**config.mk**
```make
export PLATFORM = ihp-sg13g2
export DESIGN_NAME = i2s_transmitter
export DESIGN_NICKNAME = d
export VERILOG_FILES = /design/src/rtl/i2s_transmitter.sv
export SDC_FILE = /design/constraint.sdc
export NUM_CORES = 1
export LEC_CHECK = 0
export BUFFER_PORTS_ARGS = -buffer_cell sg13g2_buf_2
export CAP_MARGIN = 15
export CORE_ASPECT_RATIO = 0.75
export CORE_MARGIN = 20
export CORE_UTILIZATION = 40
export DETAILED_ROUTE_END_ITERATION = 6
export PLACE_DENSITY = 0.64
export REMOVE_ABC_BUFFERS = 1
export SLEW_MARGIN = 10
export SYNTH_ARGS = -nofsm -noshare
export SYNTH_HDL_FRONTEND = slang
export SYNTH_SLANG_ARGS = --single-unit
```
**constraint.sdc**
```tcl
create_clock -name clk_in -period 3.5 [get_ports clk_in]
set_input_delay 0.525 -clock clk_in [delete_from_list [all_inputs] [get_ports clk_in]]
set_output_delay 0.525 -clock clk_in [all_outputs]
set_load 0.01 [all_outputs]
```
**src/rtl/i2s_transmitter.sv**
```systemverilog
// I2S transmitter: buffers stereo 16-bit pairs in a small FIFO and serialises one pair per
// 64-bclk frame (left slot on lrclk=0, right on lrclk=1), MSB first with the one-bclk delay.
module i2s_transmitter #(
    parameter int BCLK_DIV   = 12,
    parameter int FIFO_DEPTH = 4
) (
    input  logic                          clk_in,
    input  logic                          rst_in,
    input  logic                          sample_valid_in,
    input  logic [15:0]                   left_in,
    input  logic [15:0]                   right_in,
    input  logic                          clear_flags_in,
    output logic                          i2s_bclk_out,
    output logic                          i2s_lrclk_out,
    output logic                          i2s_data_out,
    output logic                          frame_start_out,
    output logic [$clog2(FIFO_DEPTH):0]   fifo_count_out,
    output logic                          underflow_out,
    output logic                          overflow_out
);

    localparam int PTR_W = $clog2(FIFO_DEPTH);
    localparam int CNT_W = PTR_W + 1;
    localparam int DIV_W = (BCLK_DIV > 1) ? $clog2(BCLK_DIV) : 1;

    typedef struct packed {
        logic [15:0] left;
        logic [15:0] right;
    } pair_t;

    logic [DIV_W-1:0] div_cnt;
    logic [5:0]       bit_cnt;
    logic [5:0]       next_bit;
    logic             fall_tick;
    logic             boundary;
    logic             do_pop;
    logic             do_push;
    logic [15:0]      left_sr;
    logic [15:0]      right_sr;
    pair_t            mem [FIFO_DEPTH];
    pair_t            head;
    logic [PTR_W-1:0] wr_ptr;
    logic [PTR_W-1:0] rd_ptr;
    logic [CNT_W-1:0] count;

    // NOTE: every signal gets a default at the top of always_comb so no path leaves it unassigned (no latch).
    always_comb begin
        fall_tick = 1'b0;
        next_bit  = bit_cnt + 6'd1;
        boundary  = 1'b0;
        do_pop    = 1'b0;
        do_push   = 1'b0;
        head      = mem[rd_ptr];

        fall_tick = (div_cnt == DIV_W'(BCLK_DIV - 1)) && i2s_bclk_out;
        boundary  = fall_tick && (next_bit == 6'd0);
        do_pop    = boundary && (count != '0);
        // A pop in the same cycle frees a slot, so a full FIFO still accepts the push.
        do_push   = sample_valid_in && ((count != CNT_W'(FIFO_DEPTH)) || do_pop);
    end

    // NOTE: FIFO storage has no reset; the pointers and count define what is valid, and this keeps it RAM-inferable.
    always_ff @(posedge clk_in) begin
        if (do_push) begin
            mem[wr_ptr] <= '{left: left_in, right: right_in};
        end
    end

    // NOTE: all sequential state uses non-blocking assignments so every register samples pre-edge values.
    always_ff @(posedge clk_in or negedge rst_in) begin
        if (!rst_in) begin
            div_cnt      <= '0;
            i2s_bclk_out <= 1'b0;
        end else if (div_cnt == DIV_W'(BCLK_DIV - 1)) begin
            div_cnt      <= '0;
            i2s_bclk_out <= ~i2s_bclk_out;
        end else begin
            div_cnt      <= div_cnt + DIV_W'(1);
        end
    end

    always_ff @(posedge clk_in or negedge rst_in) begin
        if (!rst_in) begin
            bit_cnt         <= 6'd63;
            i2s_lrclk_out   <= 1'b0;
            i2s_data_out    <= 1'b0;
            frame_start_out <= 1'b0;
            left_sr         <= '0;
            right_sr        <= '0;
        end else begin
            frame_start_out <= boundary;
            if (fall_tick) begin
                bit_cnt       <= next_bit;
                i2s_lrclk_out <= next_bit[5];
                if (next_bit == 6'd0) begin
                    i2s_data_out <= 1'b0;
                    left_sr      <= do_pop ? head.left  : 16'd0;
                    right_sr     <= do_pop ? head.right : 16'd0;
                end else if ((next_bit[4:0] != 5'd0) && (next_bit[4:0] <= 5'd16)) begin
                    if (!next_bit[5]) begin
                        i2s_data_out <= left_sr[15];
                        left_sr      <= {left_sr[14:0], 1'b0};
                    end else begin
                        i2s_data_out <= right_sr[15];
                        right_sr     <= {right_sr[14:0], 1'b0};
                    end
                end else begin
                    i2s_data_out <= 1'b0;
                end
            end
        end
    end

    always_ff @(posedge clk_in or negedge rst_in) begin
        if (!rst_in) begin
            wr_ptr <= '0;
            rd_ptr <= '0;
            count  <= '0;
        end else begin
            if (do_push) wr_ptr <= wr_ptr + PTR_W'(1);
            if (do_pop)  rd_ptr <= rd_ptr + PTR_W'(1);
            case ({do_push, do_pop})
                2'b10:   count <= count + CNT_W'(1);
                2'b01:   count <= count - CNT_W'(1);
                default: count <= count;
            endcase
        end
    end

    // A flag-setting event outranks a clear in the same cycle.
    always_ff @(posedge clk_in or negedge rst_in) begin
        if (!rst_in) begin
            underflow_out <= 1'b0;
            overflow_out  <= 1'b0;
        end else begin
            if (boundary && (count == '0)) underflow_out <= 1'b1;
            else if (clear_flags_in)       underflow_out <= 1'b0;

            if (sample_valid_in && !do_push) overflow_out <= 1'b1;
            else if (clear_flags_in)         overflow_out <= 1'b0;
        end
    end

    assign fifo_count_out = count;

endmodule

```
# Word-level counts from Yosys, hierarchy flattened
# Memories as Yosys holds them, arrays and structs flattened.
# Index checks and enable logic that the tools add are counted.
[op_classes] n_addsub=6 magnitude_cmp=1 mux=18 reduce_logical=20 n_bitwise=1 n_eq_ne=5
[op_table] cell="2-to-1 mux 16 bit" count=8
[op_table] cell="nonzero test 2 bit" count=5
[op_table] cell="2-to-1 mux 1 bit" count=8
[op_table] cell="logical AND 1 bit" count=7
[op_table] cell="adder 6 x 1 -> 6 bit, second input constant" count=1
[op_table] cell="zero test 6 bit" count=1
[op_table] cell="one-hot mux 3 bit (2 select lines)" count=1
[op_table] cell="AND reduction 3 bit" count=2
[op_table] cell="<= comparator 5 bit, second input constant" count=1
[op_table] cell="nonzero test 5 bit" count=1
[op_table] cell="adder 2 x 1 -> 2 bit, second input constant" count=2
[op_table] cell="adder 4 x 1 -> 4 bit, second input constant" count=1
[op_table] cell="equality test 4 bit, second input constant" count=1
[op_table] cell="2-to-1 mux 4 bit" count=1
[op_table] cell="adder 3 x 1 -> 3 bit, second input constant" count=1
[op_table] cell="zero test 3 bit" count=1
[op_table] cell="!= test 3 bit, second input constant" count=1
[op_table] cell="nonzero test 3 bit" count=1
[op_table] cell="subtractor 3 x 1 -> 3 bit, second input constant" count=1
[op_table] cell="equality test 2 x 1 -> 1 bit, second input constant" count=1
[op_table] cell="equality test 2 bit, second input constant" count=1
[op_table] cell="!= test 2 x 1 -> 1 bit, second input constant" count=1
[op_table] cell="zero test 1 bit" count=1
[op_table] cell="logical OR 1 bit" count=1
[op_table] cell="inverter 1 bit" count=1
[word_totals] output_inout_bits=9 in_bits=36 memories=1 mem_bits_rw=128 regBits=55
[mem_list] name="mem" depth=4 word_bits=32 rd=1 rd_clocked_by_memory_dff=0 wr=1 line="40" text="pair_t mem [FIFO_DEPTH];"

# Longest topological paths before layout
# Gate-level depths: netlist of run 1.
[depth] depth_word=9 depth_mapped=9 ltp_nobuf=6

# Least setup slack after synthesis of run 1
# No wires, ideal clock.
[synth_timing] kind="input to register" start="input sample_valid_in" end="memory mem[0][0] (netlist bit)" setup_time_ns=0.118 cell_stages=6 n_path_buf=3 t_arrival_ns=1.313 slack_ns=2.069 cell_sequence="buf_1 -> inv_1 -> or4_1 -> buf_2 -> buf_4 -> mux2_1"
[synth_between] elab_chain_cells=3
[synth_lines] item="start, declared" line="9" text="input logic sample_valid_in,"
[synth_lines] item="logical AND 1 bit" line="59" text="do_push = sample_valid_in && ((count != CNT_W'(FIFO_DEPTH)) || do_pop);"
[synth_lines] item="2-to-1 mux 1 bit" line="64" text="if (do_push) begin"
[synth_lines] item="2-to-1 mux 1 bit (not written as such)" line="65" text="mem[wr_ptr] <= '{left: left_in, right: right_in};"
[synth_lines] item="end, declared" line="40"
# Every way passes these cells.

# Worst setup path after layout of run 1
[layout_timing] start="register bit_cnt[0]" end="memory mem[3][8] (netlist bit)"
[layout_between] elab_chain_cells=8
[layout_lines] item="start, declared" line="32" text="logic [5:0] bit_cnt;"
[layout_lines] item="start signal, assigned" line="93" text="bit_cnt <= next_bit;"
[layout_lines] item="adder 6 x 1 -> 6 bit" line="49" text="next_bit = bit_cnt + 6'd1;"
[layout_lines] item="zero test 6 bit" line="56" text="boundary = fall_tick && (next_bit == 6'd0);"
[layout_lines] item="logical AND 1 bit" line="56"
[layout_lines] item="logical AND 1 bit" line="57" text="do_pop = boundary && (count != '0);"
[layout_lines] item="logical OR 1 bit" line="59"
[layout_lines] item="logical AND 1 bit" line="59"
[layout_lines] item="2-to-1 mux 1 bit" line="64"
[layout_lines] item="2-to-1 mux 1 bit (not written as such)" line="65"
# Every way passes these cells.

==> results.toml, run 1 <==
[cts]
clockBufferDepth = 3
clock_sinks = 183
cts_tree = "done"
cts.clk_slew.worst_paths_ps = 30
cts_resized = 0
cts-root-buf = "buf_8"
cts_max_level = 5
cts_buffers = 49
hold_buffers = 0
cts_setup_buffers = 0
clk_latency_ps = 380

[timing]
drv_fanout = 1
setup_viol = 0
whs_ps = 283.6
slew_viol_final = 0
period_needed_ps = 2075
fmax_ghz = 0.4819
finalHoldViolations = 0
finalCritPeriodShare_pct = 59.29
rsz0062_at_grt = "no"
finalSetupTns_ps = 0
max-slew-margin-rel_pct = 81.58
setup_slack_ps = 1425
skew_ps = 8.326
tightest_slew_ps = 461.8

[final_layout]
layout-drive-gt1-share_pct = 12.08
n_fill_cell = 1937
finalNetCount = 840
fin_area_um2 = 17540
area.growth.synth_to_final_pct = 19.21
n_antenna_cell = 0

[yosys]
post-synth-top-area-cell = "dfrbpq_1"
muxShareOfSynthArea_pct = 24.32
synth-main-ff-cell = "dfrbpq_1"
synth_comb_area_leader = "multiplexers"
seq_area_frac_synth_pct = 60.93
yosysUniqueCellTypes = 31
synth_top_cells_by_count = "183 x dfrbpq_1, 130 x mux2_1, 32 x a22oi_1, 32 x mux4_1, 31 x nand2_1"
synth_area_um2 = 14710
yosys.area_share.simple_pct = 4.698
synth_area_per_cell_um2 = 25.73
post-synth-top-count-cell = "dfrbpq_1"
yosysWarnings = 1
synth-xor-area-share_pct = 1.184
ys_top_cells_by_area = "dfrbpq_1 61%, mux2_1 16%, mux4_1 8.3%"
synth_compound_area_share_pct = 5.492
synth_cells = 572
yosysTopAreaCellShare_pct = 60.93
synth-seq-cells = 183

[placed_design]
placed_area_um2 = 15990
pre_cts_ws_ps = 1444
dpl.hpwl_um = 18040
place_congestion = 0.4829
io_buffers = 44

[outcome]
violations = "max-fanout violations"
status = "finished, violations left"

[routing]
drc = 0
wirelength_um = 24640
first_iter_violations = 164
firstDrtPassIters = 4
detail-route-antenna-nets = 0
num_vias = 4956
wl_per_cell_um = 30.39
via_per_inst = 6.111

[global_route]
grt_max_degree = 17
grt_usage_pct = 6.122
grt_pass1_wl_um = 38250
grt_pass1_vias = 5430
antenna_found_initial = 0
grt-ovfl-total = 0

[critical_path]
cp-start-kind = "flip-flop"
end_kind = "flip-flop"
r2r_cells = 7
crit_arrival_ps = 2330
critPathRequiredTime_ps = 3750
crit_fanout = 8
crit_type = "reg -> reg"

[flow_run]
cap_violations = 0

[power_and_ir_drop]
pwr-share-seq_pct = 57.1
leakagePower_nw = 1280
pwr-share-clk_pct = 25.9
switching_share_pct = 19.38
power.internal_mw = 6.320
pwr-share-comb_pct = 17.0
p_per_area_nw_per_um2 = 447.0
vdd_drop_max_mv = 7.914
p_sw_mw = 1.520

[min_path]
hold_depth = 2
hp-class = "reg -> reg"

[floorplanning]
tapCellCount = 0
num_io_pins = 45
start_util_pct = 40.91
die_h_um = 206.1
die_w_um = 261.5
dieArea_um2 = 53890
rows = 43
core_area_um2 = 35970
[critical path, cell delays in order, from the launching register on]
cell and delay, ps:
dfrbpq_1 210, nor4_2 260, nor2b_2 230, a21oi_2 150
nor3_2 390, buf_2 240, buf_1 240, mux2_1 210
[cell usage in the layout, fill, tap and decap left out, drive strengths merged, types with 5 or more instances in the layout]
cell,synthesis,final
dfrbpq,183,183
a21oi,20,20
buf,44,147
o21ai,23,23
nand3,5,5
mux4,32,32
xnor2,6,6
nor2,23,23
nor2b,5,5
xor2,6,6
inv,9,18
mux2,130,130
nand2,31,31
tiehi,1,128
a22oi,32,32
[logic make-up (layout without fill, tap and decap cells)]
logic type | Yosys count | in the layout
and+or+nand+nor | 81 | 81
DFF | 183 | 183
xor gates and xnor gates | 12 | 12
AOI/OAI and AO/OA | 80 | 80
other | 1 | 128
buffers and inverters | 53 | 165
muxes | 162 | 162
[per-stage QoR]
step / util [%] / instances / total power [mW]
2_1_floorplan: - / 655 / 5.445
3_3_place_gp: 44.45 / 753 / 5.759
3_5_place_dp: 44.45 / 753 / 5.843
4_1_cts: 48.77 / 811 / 7.891
5_1_grt: 48.77 / 811 / 8.162
6_report: 48.77 / 811 / 7.841
[power groups by stage]
stage	registers, mW	clock network, mW	logic, mW
6_report	4.48	2.03	1.33
5_1_grt	4.55	2.15	1.47
4_1_cts	4.49	2.05	1.35
3_5_place_dp	4.51	0	1.33
3_3_place_gp	4.46	0	1.30
2_1_floorplan	4.39	0	1.06
[registers in the layout, summed over array words and instances (netlist names), 2 cells and up]
signal          flops
bit_cnt             6
div_cnt             4
fifo_count_out      3
left_sr            16
mem               128
rd_ptr              2
right_sr           16
wr_ptr              2
[cell type report]
cell class / count / area, um^2 / area share, %
tie cells: 128 / 929.0 / 5.296
flip-flops and latches: 183 / 8965 / 51.11
repair buffers: 98 / 792.9 / 4.520
clock inverters: 9 / 48.99 / 0.2793
inverters: 9 / 48.99 / 0.2793
clock buffers: 49 / 1504 / 8.575
multi-input cells: 335 / 5253 / 29.94
[worst paths after layout]
| kind | startpoint | end | slack, ps |
|---|---|---|---|
| worst max-delay path | bit_cnt[0] | mem[3][8] | 1420 |
| worst min-delay path | i2s_lrclk_out | i2s_lrclk_out | 280 |
| worst min register to register | i2s_lrclk_out | i2s_lrclk_out | 280 |
| worst max register to register | bit_cnt[0] | mem[3][8] | 1420 |
| max in group asynchronous | rst_in | left_sr[0] | 2320 |
| min in group asynchronous | rst_in | div_cnt[1] | 550 |
[metal layers]
| metal | wire (um) | GRT usage [%] | up-vias |
|---|---|---|---|
| Metal5 | 0 | 0 | - |
| Metal4 | 252 | 0 | 0 |
| Metal3 | 11840 | 10.74 | 49 |
| Metal2 | 12550 | 14.10 | 2284 |
| Metal1 | - | - | 2623 |
No activity file was read; power rests on OpenSTA's default activity.
==> inputs of run 2 (changes only) <==
- PLACE_DENSITY: 0.64 -> 0.66
- clock period: 3.5 -> 1.7 ns (I/O delays scaled with it)
==> results.toml, run 2 (synthesized netlist as in run 1, its figures left out) <==
[placed_design]
io_buffers = 44
dpl.hpwl_um = 18280
place_congestion = 0.4832
dp.cells = 768

[timing]
max-slew-margin-rel_pct = 88.66
finalCritPeriodShare_pct = 92.70
setup_viol = 0
drv_fanout = 1
skew_ps = 11.15
period_needed_ps = 1576
fmax_ghz = 0.6346
finalHoldViolations = 0
tightest_slew_ps = 284.3
slew_viol_final = 0
finalSetupTns_ps = 0

[power_and_ir_drop]
total_power_mw = 16.18
p_per_area_nw_per_um2 = 909.7
vdd_drop_max_mv = 10.79
leakagePower_nw = 1269

[cts]
cts_max_level = 5
hold_buffers = 0
cts-root-buf = "buf_8"
cts.clk_slew.worst_paths_ps = 30
cts_tree = "done"
clock_sinks = 183
clockBufferDepth = 3
cts_buffers = 49
clk_latency_ps = 380

[critical_path]
timing.rr.start = "div_cnt[3]"
r2r_cells = 7
crit_arrival_ps = 1810
crit_fanout = 8
rrSetupSlack_ps = 120
startpoint = "div_cnt[3]"
reg2reg_to = "left_sr[1]"
critPathRequiredTime_ps = 1940
cp-start-kind = "flip-flop"
crit_type = "reg -> reg"
end_kind = "flip-flop"
endpoint = "left_sr[1]"

[final_layout]
n_antenna_cell = 0
layout-drive-gt1-share_pct = 14.96
finalNetCount = 858
area.growth.synth_to_final_pct = 20.84
final_cell_mix = "183 x dfrbpq_1, 130 x mux2_1, 128 x tiehi, 62 x buf_2, 46 x buf_1"
utilization_pct = 49.44
reg.largest.list = "mem (128), left_sr (16), right_sr (16)"
largest_register_ffs = 128
layout.cells.non_filler = 829
regMostFlops = "mem"
final_common_cell = "dfrbpq_1"

[routing]
wl_per_cell_um = 29.74
first_iter_violations = 197
firstDrtPassIters = 4
via_per_inst = 6.027
drc = 0
wirelength_um = 24660
num_vias = 4996
detail-route-antenna-nets = 0

[outcome]
violations = "max-fanout violations"
status = "finished, violations left"

[min_path]
hp-class = "in -> reg"
hold_start = "clear_flags_in"

[floorplanning]
die_h_um = 206.1
dieArea_um2 = 53890
core_area_um2 = 35970
num_io_pins = 45
start_util_pct = 40.91
tapCellCount = 0
rows = 43
die_w_um = 261.5

[global_route]
grt_max_degree = 17
grt-ovfl-total = 0
grt_pass1_wl_um = 38740
antenna_found_initial = 0
grt_usage_pct = 6.189
grt_pass1_vias = 5523

[flow_run]
cap_violations = 0
[run 2: worst max-delay path: stages (launching register included)]
cell,delay [ps]
dfrbpq_1,200
nor2b_1,160
and4_1,210
buf_1,150
nand2_1,280
buf_1,220
a22oi_1,130
a21oi_1,100
[run 2: layer usage]
metal | part of all wire (%) | wire [um] | global-route usage [%] | vias to the layer above
Metal5 | 0 | 0 | 0 | -
Metal4 | 1.1 | 260 | 0.06523 | 0
Metal3 | 46 | 11390 | 10.48 | 46
Metal2 | 53 | 13000 | 14.69 | 2299
Metal1 | - | - | - | 2651
[run 2: worst min path at each step]
| stage | endpoint | slack, ps | depth (start not counted) |
|---|---|---|---|
| after floorplan | right_sr[15] | 260 | 2 |
| after CTS | underflow_out | 70 | 4 |
| after global routing | mem[0][20] | 70 | 2 |
| final | underflow_out | 90 | 4 |
| after global placement | i2s_lrclk_out | 270 | 2 |
| after detailed placement | i2s_lrclk_out | 280 | 2 |
[run 2: stage by stage]
step           hold WS [ps]  cell area [um^2]  worst slack, ps
2_1_floorplan         262.3             15200           -616.7
3_3_place_gp          270.9             16200            162.5
3_5_place_dp          275.0             16200            110.4
4_1_cts               65.32             17760            61.21
5_1_grt               70.03             17780           -3.132
6_report              94.28             17780            124.2
[run 2: final cells by class]
| type | count | area [um^2] |
|---|---|---|
| tie cells | 128 | 929.0 |
| flip-flops and latches | 183 | 8965 |
| repair buffers | 116 | 1031 |
| clock buffers | 49 | 1504 |
| clock inverters | 9 | 48.99 |
| inverters | 9 | 48.99 |
| fillers | 1925 | 18190 |
| multi-input cells | 335 | 5255 |
[run 2: power by group]
group / switching (mW) / internal [mW]
logic: 1.08 / 1.76
clock network: 1.34 / 2.81
registers: 0.699 / 8.49
total: 3.11 / 13.1
[run 2: what timing repair did]
action                     in CTS  in global routing
setup buffers                   0                  3
setup endpoints to repair       0                 33
resized for setup               0                  1
==> inputs of run 3 (changes only) <==
- HOLD_SLACK_MARGIN: not set -> 0.15
==> results.toml, run 3 (synthesized netlist as in run 1, its figures left out) <==
[outcome]
status = "finished, violations left"
violations = "max-fanout violations"

[min_path]
hold_start = "i2s_data_out"
holdPathEnd = "i2s_data_out"
hp-class = "reg -> reg"
hold_depth = 2

[routing]
drt-metal2-wl_um = 13030
drc = 0
via_per_inst = 5.927
wirelength_um = 24670
wl_metal4_um = 252
first_iter_violations = 198
firstDrtPassIters = 4
detail-route-antenna-nets = 0
dr_wl_metal3_um = 11380
wl_per_cell_um = 28.55
num_vias = 5121
highest_layer = "Metal5"

[final_layout]
n_antenna_cell = 0
largest_register_ffs = 128
regMostFlops = "mem"
final_cell_mix = "183 x dfrbpq_1, 130 x mux2_1, 128 x tiehi, 62 x buf_2, 46 x buf_1"
layout.cells.non_filler = 864
fin_area_um2 = 18350
final_common_cell = "dfrbpq_1"
utilization_pct = 51.03
area.growth.synth_to_final_pct = 24.72
finalNetCount = 893
reg.largest.list = "mem (128), left_sr (16), right_sr (16)"
layout-drive-gt1-share_pct = 14.35

[timing]
tightest_slew_ps = 289.2
finalCritPeriodShare_pct = 92.82
max-slew-margin-rel_pct = 88.47
fmax_ghz = 0.6338
setup_slack_ps = 122.1
skew_ps = 11.03
slew_viol_final = 0
period_needed_ps = 1578
setup_viol = 0
finalHoldViolations = 0
drv_fanout = 1

[critical_path]
cp_slowest_cell = "nand2_1"
timing.rr.start = "div_cnt[3]"
critPathBufInv = 2
crit_chain = "nor2b_1 -> and4_1 -> buf_1 -> nand2_1 -> buf_1 -> a22oi_1 -> a21oi_1"
path_delay_family = "simple AND/OR/NAND/NOR gates"
crit_fanout = 8
cp-start-kind = "flip-flop"
r2r_cells = 7
slowest_delay_ps = 280
reg2reg_to = "left_sr[1]"
critPathRequiredTime_ps = 1940
rrSetupSlack_ps = 120
critical_path.most_common_cell = "buf_1"
crit_type = "reg -> reg"
end_kind = "flip-flop"
crit_arrival_ps = 1820

[floorplanning]
core_area_um2 = 35970
tapCellCount = 0
die_w_um = 261.5
dieArea_um2 = 53890
rows = 43
num_io_pins = 45
die_h_um = 206.1
start_util_pct = 40.91

[placed_design]
dpl.hpwl_um = 18280
placed_area_um2 = 16200
dp.cells = 768
io_buffers = 44
place_congestion = 0.4832
pre_cts_ws_ps = 110.4

[power_and_ir_drop]
switching_share_pct = 19.23
p_sw_mw = 3.120
power.internal_mw = 13.10
p_per_area_nw_per_um2 = 884.0
pwr-share-clk_pct = 25.6
pwr-share-seq_pct = 56.7
pwr-share-comb_pct = 17.8
vdd_drop_max_mv = 8.212
leakagePower_nw = 1245

[cts]
cts_tree = "done"
clockBufferDepth = 3
cts_buffers = 49
clk_latency_ps = 380
cts_max_level = 5
clock_sinks = 183
cts.clk_slew.worst_paths_ps = 30
cts-root-buf = "buf_8"

[global_route]
antenna_found_initial = 0
grt_max_degree = 17
grt_pass1_wl_um = 38920
grt_usage_pct = 6.180
grt-ovfl-total = 0
grt_pass1_vias = 5675

[flow_run]
cap_violations = 0
==> run 3: cell count changes in the layout (fill, tap and decap cells not counted) <==
cell	previous run	this run
dlygate4sd3_1	0	35
==> run 3: metal layers <==
metal / GRT usage [%] / up-vias
Metal5: 0 / -
Metal1: - / 2723
Metal2: 14.70 / 2350
Metal4: 0.06523 / 2
Metal3: 10.43 / 46
==> run 3: worst register-to-register path: cells and delay by family (launching register included) <==
kind | cells | stage delay [ps]
buffers and inverters | 2 | 370
flip-flops | 1 | 200
AND/OR/NAND/NOR | 3 | 660
AO/OA/AOI/OAI | 2 | 220
==> run 3: worst max-delay path by stage <==
stage | end | startpoint | cells after the start | slack (ps)
floorplan | rd_ptr[1] | div_cnt[3] | 5 | -620
global placement | mem[2][24] | bit_cnt[0] | 6 | 160
detailed placement | mem[2][9] | bit_cnt[0] | 6 | 110
CTS | mem[2][5] | bit_cnt[0] | 6 | 60
global route | mem[3][9] | bit_cnt[0] | 7 | -3
finish | left_sr[1] | div_cnt[3] | 7 | 120
==> run 3: power groups by stage <==
stage | clock (mW) | combinational, mW | sequential, mW
6_report | 4.15 | 2.88 | 9.19
5_1_grt | 4.38 | 3.16 | 9.35
4_1_cts | 4.19 | 2.91 | 9.21
3_3_place_gp | 0 | 2.72 | 9.18
2_1_floorplan | 0 | 2.18 | 9.03
3_5_place_dp | 0 | 2.83 | 9.25
==> run 3: cell type report <==
class,instances,area [um^2]
Timing Repair Buffer,151,1602
Clock inverter,9,48.99
Inverter,9,48.99
Clock buffer,49,1504
Fill cell,1892,17610
Tie cell,128,929.0
Multi-Input combinational cell,335,5255
Sequential cell,183,8965
==> run 3: per-stage QoR <==
step	power, mW	TNS [ps]	hold slack, ps
5_1_grt	16.89	-3.139	294.5
2_1_floorplan	11.21	-27590	262.3
3_3_place_gp	11.91	0	270.9
4_1_cts	16.32	0	283.1
6_report	16.22	0	282.3
3_5_place_dp	12.08	0	275.0
==> run 3: what timing repair did <==
action / in CTS / in global routing
setup endpoints to repair: 0 / 33
hold buffers: 35 / 0
endpoints found under the hold margin: 135 / 0
gates resized for setup: 0 / 1
setup buffers: 0 / 3
